===== config.mk =====
export PLATFORM = ihp-sg13g2
export DESIGN_NAME = ice_uart_rx
export DESIGN_NICKNAME = d
export VERILOG_FILES = /design/src/rtl/ice_uart_rx.sv
export SDC_FILE = /design/constraint.sdc
export NUM_CORES = 1
export LEC_CHECK = 0
export ABC_AREA = 1
export BUFFER_PORTS_ARGS = -buffer_cell sg13g2_buf_2
export CAP_MARGIN = 5
export CORE_MARGIN = 20
export CORE_UTILIZATION = 56
export DETAILED_ROUTE_END_ITERATION = 8
export GPL_TIMING_DRIVEN = 0
export MAX_ROUTING_LAYER = Metal4
export PLACE_DENSITY = 0.79
export SYNTH_ARGS = -nofsm -noshare
export SYNTH_HDL_FRONTEND = slang
export SYNTH_SLANG_ARGS = --single-unit

===== constraint.sdc =====
create_clock -name CLK -period 1.6 [get_ports CLK]
set_clock_uncertainty 0.2 [all_clocks]
set_input_delay 0.16 -clock CLK [delete_from_list [all_inputs] [get_ports CLK]]
set_output_delay 0.16 -clock CLK [all_outputs]
set_load 0.01 [all_outputs]

===== src/rtl/ice_uart_rx.sv =====
// ICE debug link UART receiver: 16x oversampled 8N1 deframer feeding a
// first-word-fall-through byte FIFO read by the command decoder.
module ice_uart_rx #(
    parameter int DEPTH_LOG2 = 4
) (
    input  logic       CLK,
    input  logic       RST,
    input  logic       serial_in,
    input  logic       en_16_x_baud,
    input  logic       read_buffer,
    input  logic       reset_buffer,
    output logic [7:0] data_out,
    output logic       buffer_data_present,
    output logic       buffer_half_full,
    output logic       buffer_full,
    output logic       framing_error,
    output logic       overrun
);
    localparam int DEPTH = 1 << DEPTH_LOG2;
    localparam int PW    = DEPTH_LOG2 + 1;

    typedef enum logic [2:0] {
        IDLE,
        START,
        DATA,
        STOP,
        BRK
    } state_t;

    // ------------------------------------------------------------------
    // Line synchronizer
    // ------------------------------------------------------------------
    logic rx_m;
    logic rx_s;

    always_ff @(posedge CLK) begin
        if (RST) begin
            rx_m <= 1'b1;
            rx_s <= 1'b1;
        end else begin
            rx_m <= serial_in;
            rx_s <= rx_m;
        end
    end

    // ------------------------------------------------------------------
    // Deframer
    // ------------------------------------------------------------------
    state_t     state;
    logic [3:0] cnt;
    logic [2:0] bit_idx;
    logic [7:0] shift;
    logic       push_req;

    // A good stop bit completes the byte on this very edge.
    assign push_req = en_16_x_baud && (state == STOP) && (cnt == 4'd15) && rx_s;

    always_ff @(posedge CLK) begin
        if (RST) begin
            state         <= IDLE;
            cnt           <= 4'd0;
            bit_idx       <= 3'd0;
            shift         <= 8'h00;
            framing_error <= 1'b0;
        end else begin
            framing_error <= 1'b0;
            if (en_16_x_baud) begin
                cnt <= cnt + 4'd1;
                unique case (state)
                    IDLE: begin
                        cnt <= 4'd0;
                        if (!rx_s) state <= START;
                    end
                    START: begin
                        if (cnt == 4'd7) begin
                            cnt     <= 4'd0;
                            bit_idx <= 3'd0;
                            state   <= rx_s ? IDLE : DATA;
                        end
                    end
                    DATA: begin
                        if (cnt == 4'd15) begin
                            shift   <= {rx_s, shift[7:1]};
                            bit_idx <= bit_idx + 3'd1;
                            if (bit_idx == 3'd7) begin
                                cnt   <= 4'd0;
                                state <= STOP;
                            end
                        end
                    end
                    STOP: begin
                        if (cnt == 4'd15) begin
                            if (rx_s) begin
                                state <= IDLE;
                            end else begin
                                framing_error <= 1'b1;
                                state         <= BRK;
                            end
                        end
                    end
                    BRK: begin
                        // Wait out a held-low line before hunting for a start bit.
                        cnt <= 4'd0;
                        if (rx_s) state <= IDLE;
                    end
                    default: state <= IDLE;
                endcase
            end
        end
    end

    // ------------------------------------------------------------------
    // FIFO
    // ------------------------------------------------------------------
    logic [PW-1:0] wr_ptr;
    logic [PW-1:0] rd_ptr;
    logic [PW-1:0] count;
    logic [7:0]    mem [DEPTH];
    logic          empty;
    logic          full;
    logic          pop;
    logic          push;

    assign count = wr_ptr - rd_ptr;
    assign empty = (count == '0);
    assign full  = (count == PW'(DEPTH));
    assign pop   = read_buffer && !empty;
    // A simultaneous pop frees the slot, so a full FIFO can still accept.
    assign push  = push_req && (!full || pop);

    always_ff @(posedge CLK) begin
        if (RST) begin
            wr_ptr  <= '0;
            rd_ptr  <= '0;
            overrun <= 1'b0;
        end else begin
            overrun <= push_req && full && !pop && !reset_buffer;
            if (reset_buffer) begin
                wr_ptr <= '0;
                rd_ptr <= '0;
            end else begin
                if (push) wr_ptr <= wr_ptr + PW'(1);
                if (pop)  rd_ptr <= rd_ptr + PW'(1);
            end
        end
    end

    always_ff @(posedge CLK) begin
        if (push && !reset_buffer) mem[wr_ptr[DEPTH_LOG2-1:0]] <= shift;
    end

    assign buffer_data_present = !empty;
    assign buffer_half_full    = (count >= PW'(DEPTH / 2));
    assign buffer_full         = full;
    assign data_out            = empty ? 8'h00 : mem[rd_ptr[DEPTH_LOG2-1:0]];

endmodule


# After elaboration in Yosys (flattened, before gate mapping)
# Memory sizes are Yosys's and may differ from the RTL's. A register that Yosys moved wholly into a read port is not among the register bits.
# Index checks and enable logic that the tools add are counted.
word_totals:
  mem_bits_rw: 128
  inputBits: 6
  wordCells: 79
  n_memories: 1
  register_bits: 32
  output_inout_bits: 13
mem_list:
  columns: ["memory", "words", "word_bits", "read_ports", "rd_ports_with_merged_regs", "write_ports", "line_no", "text"]
  rows:
  - ["mem", 16, 8, 1, 1, 1, "118", "logic [7:0] mem [DEPTH];"]
op_classes:
  n_eq_ne: 14
  addsub: 5
  magnitude_cmp: 1
  muxes: 22
  n_bitwise: 3
  reduce_logical: 23
ops:
  columns: ["operator", "count"]
  rows:
  - ["$mux W3", 9]
  - ["$mux W4", 5]
  - ["$pmux W3 S5", 1]
  - ["$pmux W4 S3", 1]
  - ["$add A5 B1 Y5 const B", 2]
  - ["$ne A2 B2 Y1 const B", 5]
  - ["$logic_and A1 B1 Y1", 9]
  - ["$mux W8", 1]
  - ["$reduce_and A7 Y1", 1]
  - ["$eq A3 B2 Y1 const B", 2]
  - ["$eq A3 B3 Y1 const B", 2]
  - ["$pmux W3 S2", 1]
  - ["$eq A5 B5 Y1 const B", 1]
  - ["$ge A5 B4 Y1 const B", 1]
  - ["$logic_not A5 Y1", 1]
  - ["$sub A5 B5 Y5", 1]
  - ["$add A4 B1 Y4 const B", 1]
  - ["$eq A4 B3 Y1 const B", 1]
  - ["$eq A4 B4 Y1 const B", 1]
  - ["$logic_not A1 Y1", 4]
  - ["$reduce_and A4 Y1", 1]
  - ["$reduce_or A2 Y1", 2]
  - ["$reduce_or A4 Y1", 1]
  - ["$add A3 B1 Y3 const B", 1]
  - ["9 further kinds", 13]

# Depth between registers and ports, before layout
# Gate-level depths: netlist of the first run.
depth:
  depth_word: 9
  ltp_mapped: 17

# Least setup slack after synthesis of the first run
# No wires, ideal clock.
synth_timing:
  path_kind: "register to register"
  from: "reg cnt[0]"
  to: "mem mem[13][0]"
  arrival_ns: 1.266
  required_time_ns: 1.283
  synth_period_minus_slack_ns: 1.583
  setup_ns: 0.117
  setup_slack_ns: 0.017
  stages_incl_launch_ff: 15
  path_cell_list: "dfrbpq_1 > nand2_2 > nor2b_2 > nand2_2 > nor2_2 > inv_2 > nor3_2 > buf_8 > inv_4 > nor2_2 > nand3_1 > nor2b_2 > buf_8 > nand2_2 > nand2_1"
synth_between:
  elab_chain_len: 7
synth_lines:
  columns: ["item", "line_no", "text"]
  rows:
  - ["start: declaration", "50", "logic [3:0] cnt;"]
  - ["start signal: assignment", "68", "cnt <= cnt + 4'd1;"]
  - ["$eq A4 B4 Y1", "56", "assign push_req = en_16_x_baud && (state == STOP) && (cnt == 4'd15) && rx_s;"]
  - ["$logic_and A1 B1 Y1 (2 in series)", "56", null]
  - ["$logic_and A1 B1 Y1", "129", "assign push = push_req && (!full || pop);"]
  - ["$logic_and A1 B1 Y1", "149", "if (push && !reset_buffer) mem[wr_ptr[DEPTH_LOG2-1:0]] <= shift;"]
  - ["$mux W1", "149", null]
  - ["$mux W1 (not written as such)", "149", null]
  - ["end: declaration", "118", null]
# No other way between the ends.

# Worst setup path after layout of the first run
layout_timing:
  from: "reg cnt[0]"
  to: "mem mem[14][7]"
# The elaborated chain is that of the path after synthesis.

==> flow_metrics.env, run 1 <==
export IMPL_grt_pass1_wl_um=60400
export IMPL_start_util_pct=58.3
export IMPL_grt_pass1_vias=8358
export IMPL_rows=43
export IMPL_p_sw_mw=1.53
export IMPL_grt_ovfl_total=0
export IMPL_pwr_share_clk_pct=43.6
export IMPL_p_int_mw=8.57
export IMPL_drv_cap=0
export IMPL_grt_antenna_before_repair=0
export IMPL_netlist_area_um2=16000
export IMPL_cts_buffers=49
export IMPL_post_route_period_util_pct=128
export IMPL_clk_latency_ps=380
export IMPL_syn_avg_cell_area_um2=14.4
export IMPL_synthMuxAreaShare_pct=0.227
export IMPL_worstPathCellList="nand2_2 -> nor2b_2 -> nand2_2 -> nor2_2 -> inv_2 -> nor3_2 -> buf_8 -> buf_16 -> inv_8 -> nor2_2 -> buf_1 -> nand3_1 -> buf_4 -> nor2b_2 -> buf_8 -> nand2_2 -> nand2_2"
export IMPL_drc=0
export IMPL_die_area_um2=43600
export IMPL_routed_via_density=6.23
export IMPL_power_density_nw_per_um2=455
export IMPL_drt_iter0_markers=1080
export IMPL_cp_max_fo=8
export IMPL_min_period_ps=2040
export IMPL_drt_total_wl_um=44200
export IMPL_clock_sinks=164
export IMPL_clock_fmax_mhz=489
export IMPL_fp_dieW_um=209
export IMPL_synth_seq_cells=164
export IMPL_status="finished with violations"
export IMPL_pwr_share_comb_pct=1.3
export IMPL_yosysWarnings=1
export IMPL_final_area_um2=22200
export IMPL_crit_path_frequent_cell="nand2_2"
export IMPL_drive_gt1_share_pct=35.9
export IMPL_cts_tree="built"
export IMPL_place_gp_congestion=0.664
export IMPL_drt_pre_antenna_iters=5
export IMPL_synth_compound_area_share_pct=10.8
export IMPL_crit_buf_inv=7
export IMPL_critPathArrivalTime_ps=2100
export IMPL_swShare_pct=15.1
export IMPL_h_tree_depth=5
export IMPL_synth_xor_area_share_pct=0.636
export IMPL_slew_headroom_pct=79.3
export IMPL_synth_cell_types=30
export IMPL_synth_comb_area_leader="simple AND/OR/NAND/NOR gates"
export IMPL_path_class="flip-flop to flip-flop"
export IMPL_wl_per_cell_um=30.4
export IMPL_grt_use_total_pct=16.8
export IMPL_failed_checks="fanout limit, setup timing"
export IMPL_p_leak_nw=538
export IMPL_p_total_mw=10.1
export IMPL_drv_fanout=1
export IMPL_ant_nets=0
export IMPL_yosys_area_share_simple_pct=28.5
export IMPL_worst_slew_pin_slew_ps=519
export IMPL_critPathTopFamily="simple AND/OR/NAND/NOR gates"
export IMPL_post_dp_cell_area_um2=17600
export IMPL_dp_hpwl_um=26200
export IMPL_drv_slew=0
export IMPL_taps=0
export IMPL_cp_required_ps=1650
export IMPL_clk_pin_slew_ps=30
export IMPL_grt_max_degree=17
export IMPL_die_h_um=209
export IMPL_nets=1460
export IMPL_synth_seq_area_share_pct=50.3
export IMPL_rsz0062_at_grt="true"
export IMPL_cp_end_kind="flip-flop"
export IMPL_io_pins=19
export IMPL_min_path_type="flip-flop to flip-flop"
export IMPL_vdd_drop_max_uv=7780
export IMPL_area_growth_pct=39.1
export IMPL_portBuffers=16
export IMPL_dr_total_vias=9071
export IMPL_synthCells=1105
export IMPL_hold_viol_final=0
export IMPL_startpoint_type="flip-flop"
export IMPL_cts_buffer_depth=3
export IMPL_power_frac_seq_pct=55.1
export IMPL_finalSetupViolations=158
export IMPL_core_um2=27400
export IMPL_critical_path_max_stage_delay_ps=190
export IMPL_fin_ws_ps=-444
export IMPL_diodes=0
export IMPL_cts_root_buf="buf_8"
export IMPL_critPathSlowestCell="dfrbpq_2"
## power by group through the flow
stage,logic [mW],clock network [mW],registers (mW)
detailed placement,0.0868,0,5.61
global route,0.142,4.59,5.56
CTS,0.0996,4.36,5.56
global placement,0.0847,0,5.61
floorplan,0.0739,0,5.61
finish,0.128,4.41,5.56
## per-layer routing
metal,global-route usage [%],vias up,routed length [um]
Metal5,-,-,0
Metal3,17.7,738,17300
Metal1,-,4164,-
Metal4,0.816,0,5590
Metal2,31.7,4169,21300
## layout make-up
cell class | count | area, um^2
plain buffers | 72 | 1110
clock buffers | 49 | 1500
clock inverters | 4 | 21.8
fillers | 961 | 5180
inverters | 104 | 651
multi-input cells | 749 | 7380
flip-flops and latches | 164 | 8050
tie cells | 164 | 1190
repair buffers | 150 | 2290
## cell families (layout without fill, tap and decap cells)
logic type             Yosys count  in the layout
AO/OA/AOI/OAI                  188            188
XOR/XNOR                         7              7
buffers and inverters          191            379
flip-flops                     164            164
multiplexers                     2              2
other                            1            164
AND/OR/NAND/NOR                552            552
## final timing paths
check | startpoint | endpoint | slack [ps] | cells past startpoint
max | cnt[0]$_SDFFE_PP0P_ | mem[14][7]$_DFFE_PP_ | -440 | 17
min | rx_m$_SDFF_PP1_ | rx_s$_SDFF_PP1_ | 60 | 1
max reg2reg | cnt[0]$_SDFFE_PP0P_ | mem[14][7]$_DFFE_PP_ | -440 | 17
min reg2reg | rx_m$_SDFF_PP1_ | rx_s$_SDFF_PP1_ | 60 | 1
## registers in the layout (all words and copies together) (netlist names), named ones only
signal	count
cnt	4
framing_error	1
rx_m	1
overrun	1
wr_ptr	5
rd_ptr	5
shift	8
mem	128
state	3
rx_s	1
bit_idx	3
## metrics by stage
| stage | utilization (%) | worst slack, ps | setup TNS, ps | hold slack [ps] | cells |
|---|---|---|---|---|---|
| global placement | 63.1 | -292 | -32860 | 56.7 | 1284 |
| floorplan | - | 16.9 | 0 | 52.6 | 1268 |
| detailed placement | 64.2 | -722 | -79300 | 58.0 | 1324 |
| CTS | 78.7 | -376 | -26690 | 65.2 | 1460 |
| finish | 81.1 | -444 | -53280 | 63.1 | 1456 |
| global route | 81.1 | -498 | -63520 | 74.1 | 1456 |
## synth_stat cells
library cell | n | area share, %
nor2_1 | 42 | 1.9
nor2b_2 | 14 | 1.1
mux2_1 | 2 | 0.23
nand2b_1 | 6 | 0.34
xnor2_1 | 5 | 0.45
o21ai_1 | 86 | 4.9
buf_8 | 12 | 1.8
nor2b_1 | 10 | 0.57
and2_1 | 1 | 0.057
dfrbpq_1 | 164 | 50
xor2_1 | 2 | 0.18
a21oi_1 | 97 | 5.5
a221oi_1 | 3 | 0.27
nand4_1 | 15 | 1.0
buf_4 | 8 | 0.73
nor3_2 | 1 | 0.10
nor4_1 | 2 | 0.14
nor2_2 | 2 | 0.14
nand3_1 | 51 | 2.9
buf_2 | 18 | 1.0
a21o_1 | 1 | 0.080
a22oi_1 | 1 | 0.068
inv_2 | 3 | 0.14
tiehi | 1 | 0.045
nor3_1 | 14 | 0.80
buf_1 | 49 | 2.2
nand2_1 | 327 | 15
nand2_2 | 67 | 4.6
inv_4 | 3 | 0.20
inv_1 | 98 | 3.3
## worst register-to-register path, stage delays in order, from the launching register on
cell	delay (ps)
dfrbpq_2	190
nand2_2	60
nor2b_2	70
nand2_2	60
nor2_2	80
inv_2	60
nor3_2	130
buf_8	110
buf_16	70
inv_8	20
nor2_2	180
buf_1	140
nand3_1	110
buf_4	140
nor2b_2	80
buf_8	110
nand2_2	80
nand2_2	60
## placed cells by master, fill, tap and decap left out, drive strengths merged
master and count:
inv 108, xnor2 5, nor2 44, nor3 15, nand2b 6, nand2 394, dlygate4sd3 7, and2 1
tiehi 164, nor2b 24, a22oi 1, nor4 2, buf 264, nand3 51, nand4 15, mux2 2
a21o 1, a221oi 3, dfrbpq 164, o21ai 86, a21oi 97, xor2 2
## timing repair
action / 4_1_cts / 5_1_grt
gates resized for setup: 296 / 143
pin swaps: 62 / 44
setup endpoints to repair: 157 / 169
gates cloned: 0 / 0
setup buffers: 84 / 19
hold buffers: 7 / 0
endpoints found under the hold margin: 24 / 0
Note: power is estimated with default switching activity, not from simulation.
==> run 2: changes to the inputs <==
==> constraint.sdc (replaced) <==
create_clock -name CLK -period 1.6 [get_ports CLK]
set_clock_uncertainty 0.2 [all_clocks]
set_input_delay 0.16 -clock CLK [delete_from_list [all_inputs] [get_ports CLK]]
set_output_delay 0.16 -clock CLK [all_outputs]
set_load 0.05 [all_outputs]
==> flow_metrics.env, run 2 (synthesis gave the netlist of run 1 again) <==
export IMPL_cts_buffers=49
export IMPL_preCtsSetupSlack_ps=-699
export IMPL_portBuffers=16
export IMPL_final_cell_mix="259 x nand2_2, 164 x tiehi, 154 x dfrbpq_1"
export IMPL_grt_pass1_vias=8326
export IMPL_place_gp_congestion=0.702
export IMPL_cts_buffer_depth=3
export IMPL_path_class="flip-flop to output pin"
export IMPL_die_h_um=209
export IMPL_nets=1465
export IMPL_fp_dieW_um=209
export IMPL_dp_cells=1324
export IMPL_ant_nets=0
export IMPL_grt_pass1_wl_um=59900
export IMPL_tns_ps=-42420
export IMPL_power_density_nw_per_um2=453
export IMPL_drv_fanout=1
export IMPL_diodes=0
export IMPL_slew_headroom_pct=76.2
export IMPL_p_sw_mw=1.49
export IMPL_grt_ovfl_total=0
export IMPL_cp_required_ps=1240
export IMPL_critPathTopFamily="compound AO/OA/AOI/OAI gates"
export IMPL_h_tree_depth=5
export IMPL_fin_ws_ps=-525
export IMPL_metal4WireLength_um=4930
export IMPL_taps=0
export IMPL_drv_slew=0
export IMPL_io_pins=19
export IMPL_hold_viol_final=0
export IMPL_die_area_um2=43600
export IMPL_pwr_share_comb_pct=1.2
export IMPL_status="finished with violations"
export IMPL_drt_iter0_markers=852
export IMPL_vdd_drop_max_uv=12700
export IMPL_p_leak_nw=529
export IMPL_area_growth_pct=39.0
export IMPL_cp_max_fo=6
export IMPL_cts_tree="built"
export IMPL_rsz0062_at_grt="true"
export IMPL_cp_end_kind="output pin"
export IMPL_grt_use_total_pct=16.6
export IMPL_cts_root_buf="buf_8"
export IMPL_core_um2=27400
export IMPL_grt_max_degree=17
export IMPL_worstPathCellList="buf_8 -> inv_4 -> buf_8 -> buf_16 -> buf_1 -> a21oi_1 -> o21ai_1 -> o21ai_1 -> a21oi_1 -> nor2_1 -> a221oi_1 -> buf_4"
export IMPL_drt_pre_antenna_iters=5
export IMPL_swShare_pct=14.9
export IMPL_min_period_ps=2130
export IMPL_failed_checks="fanout limit, setup timing"
export IMPL_instances_no_fill=1461
export IMPL_drc=0
export IMPL_critPathArrivalTime_ps=1770
export IMPL_post_route_period_util_pct=133
export IMPL_crit_buf_inv=6
export IMPL_critical_path_max_stage_delay_ps=220
export IMPL_wl_per_cell_um=28.3
export IMPL_dr_total_vias=8750
export IMPL_rows=43
export IMPL_worst_slew_pin_slew_ps=596
export IMPL_pwr_share_clk_pct=43.5
export IMPL_final_common_cell="nand2_2"
export IMPL_clk_pin_slew_ps=20
export IMPL_start_util_pct=58.3
export IMPL_drive_gt1_share_pct=36.3
export IMPL_wl_metal3_um=16700
export IMPL_startpoint_type="flip-flop"
export IMPL_min_path_type="flip-flop to flip-flop"
export IMPL_drv_cap=0
export IMPL_largest_reg_flops=128
export IMPL_critPathSlowestCell="buf_4"
export IMPL_clock_sinks=164
export IMPL_metal2_length_um=19700
export IMPL_clock_fmax_mhz=471
export IMPL_grt_antenna_before_repair=0
export IMPL_power_frac_seq_pct=55.3
export IMPL_p_int_mw=8.57
export IMPL_clk_latency_ps=370
export IMPL_dp_hpwl_um=26400
export IMPL_routed_via_density=5.99
export IMPL_finalSetupViolations=160
export IMPL_drt_total_wl_um=41400
## run 2: cell count changes in the layout (fill, tap and decap cells not counted), moves of 3 or more
| cell | delta |
|---|---|
| nand2_1 | -4 |
| inv_2 | +3 |
| inv_8 | -3 |
| nand2_2 | +4 |
| buf_1 | +5 |
## run 2: final cells by class
class / count / area (um^2)
Buffer: 73 / 1090
Clock buffer: 49 / 1500
Clock inverter: 4 / 21.8
Fill cell: 1002 / 5190
Inverter: 104 / 630
Multi-Input combinational cell: 749 / 7390
Sequential cell: 164 / 8050
Tie cell: 164 / 1190
Timing Repair Buffer: 154 / 2310
## run 2: what timing repair did
item                                    CTS  global route
setup buffers                            91            20
resized for setup                       316           128
hold endpoints to repair                 24             0
pin swaps                                66            49
endpoints found under the setup margin  159           171
hold buffers                              6             0
## run 2: worst paths after layout
check | slack [ps] | to | cells after the start | start
worst max-delay path | -530 | data_out[0] | 12 | flip-flop
worst min-delay path | 60 | rx_s$_SDFF_PP1_ | 1 | rx_m$_SDFF_PP1_
worst max register to register | -350 | mem[6][7]$_DFFE_PP_ | 16 | cnt[0]$_SDFFE_PP0P_
worst min register to register | 60 | rx_s$_SDFF_PP1_ | 1 | rx_m$_SDFF_PP1_
## run 2: routing by layer
metal   GRT usage, %  vias up  part of all wire [%]
Metal1             -     4179                     -
Metal2          30.9     3925                    48
Metal3          17.5      646                    40
Metal4          1.37        0                    12
Metal5             -        -                     0
## run 2: power by group through the flow
stage	clock network (mW)	registers (mW)	logic, mW
2_1_floorplan	0	5.61	0.0739
3_3_place_gp	0	5.61	0.0848
3_5_place_dp	0	5.61	0.0873
4_1_cts	4.36	5.56	0.103
5_1_grt	4.56	5.56	0.138
6_report	4.37	5.56	0.123
## run 2: metrics by stage
step	total power [mW]	hold slack (ps)	util, %	cell area, um^2
6_report	10.1	63.0	81.0	22200
3_3_place_gp	5.69	54.7	63.4	17400
3_5_place_dp	5.70	58.6	64.4	17600
2_1_floorplan	5.68	52.6	-	17200
5_1_grt	10.3	74.2	81.0	22200
4_1_cts	10.0	65.4	79.1	21600
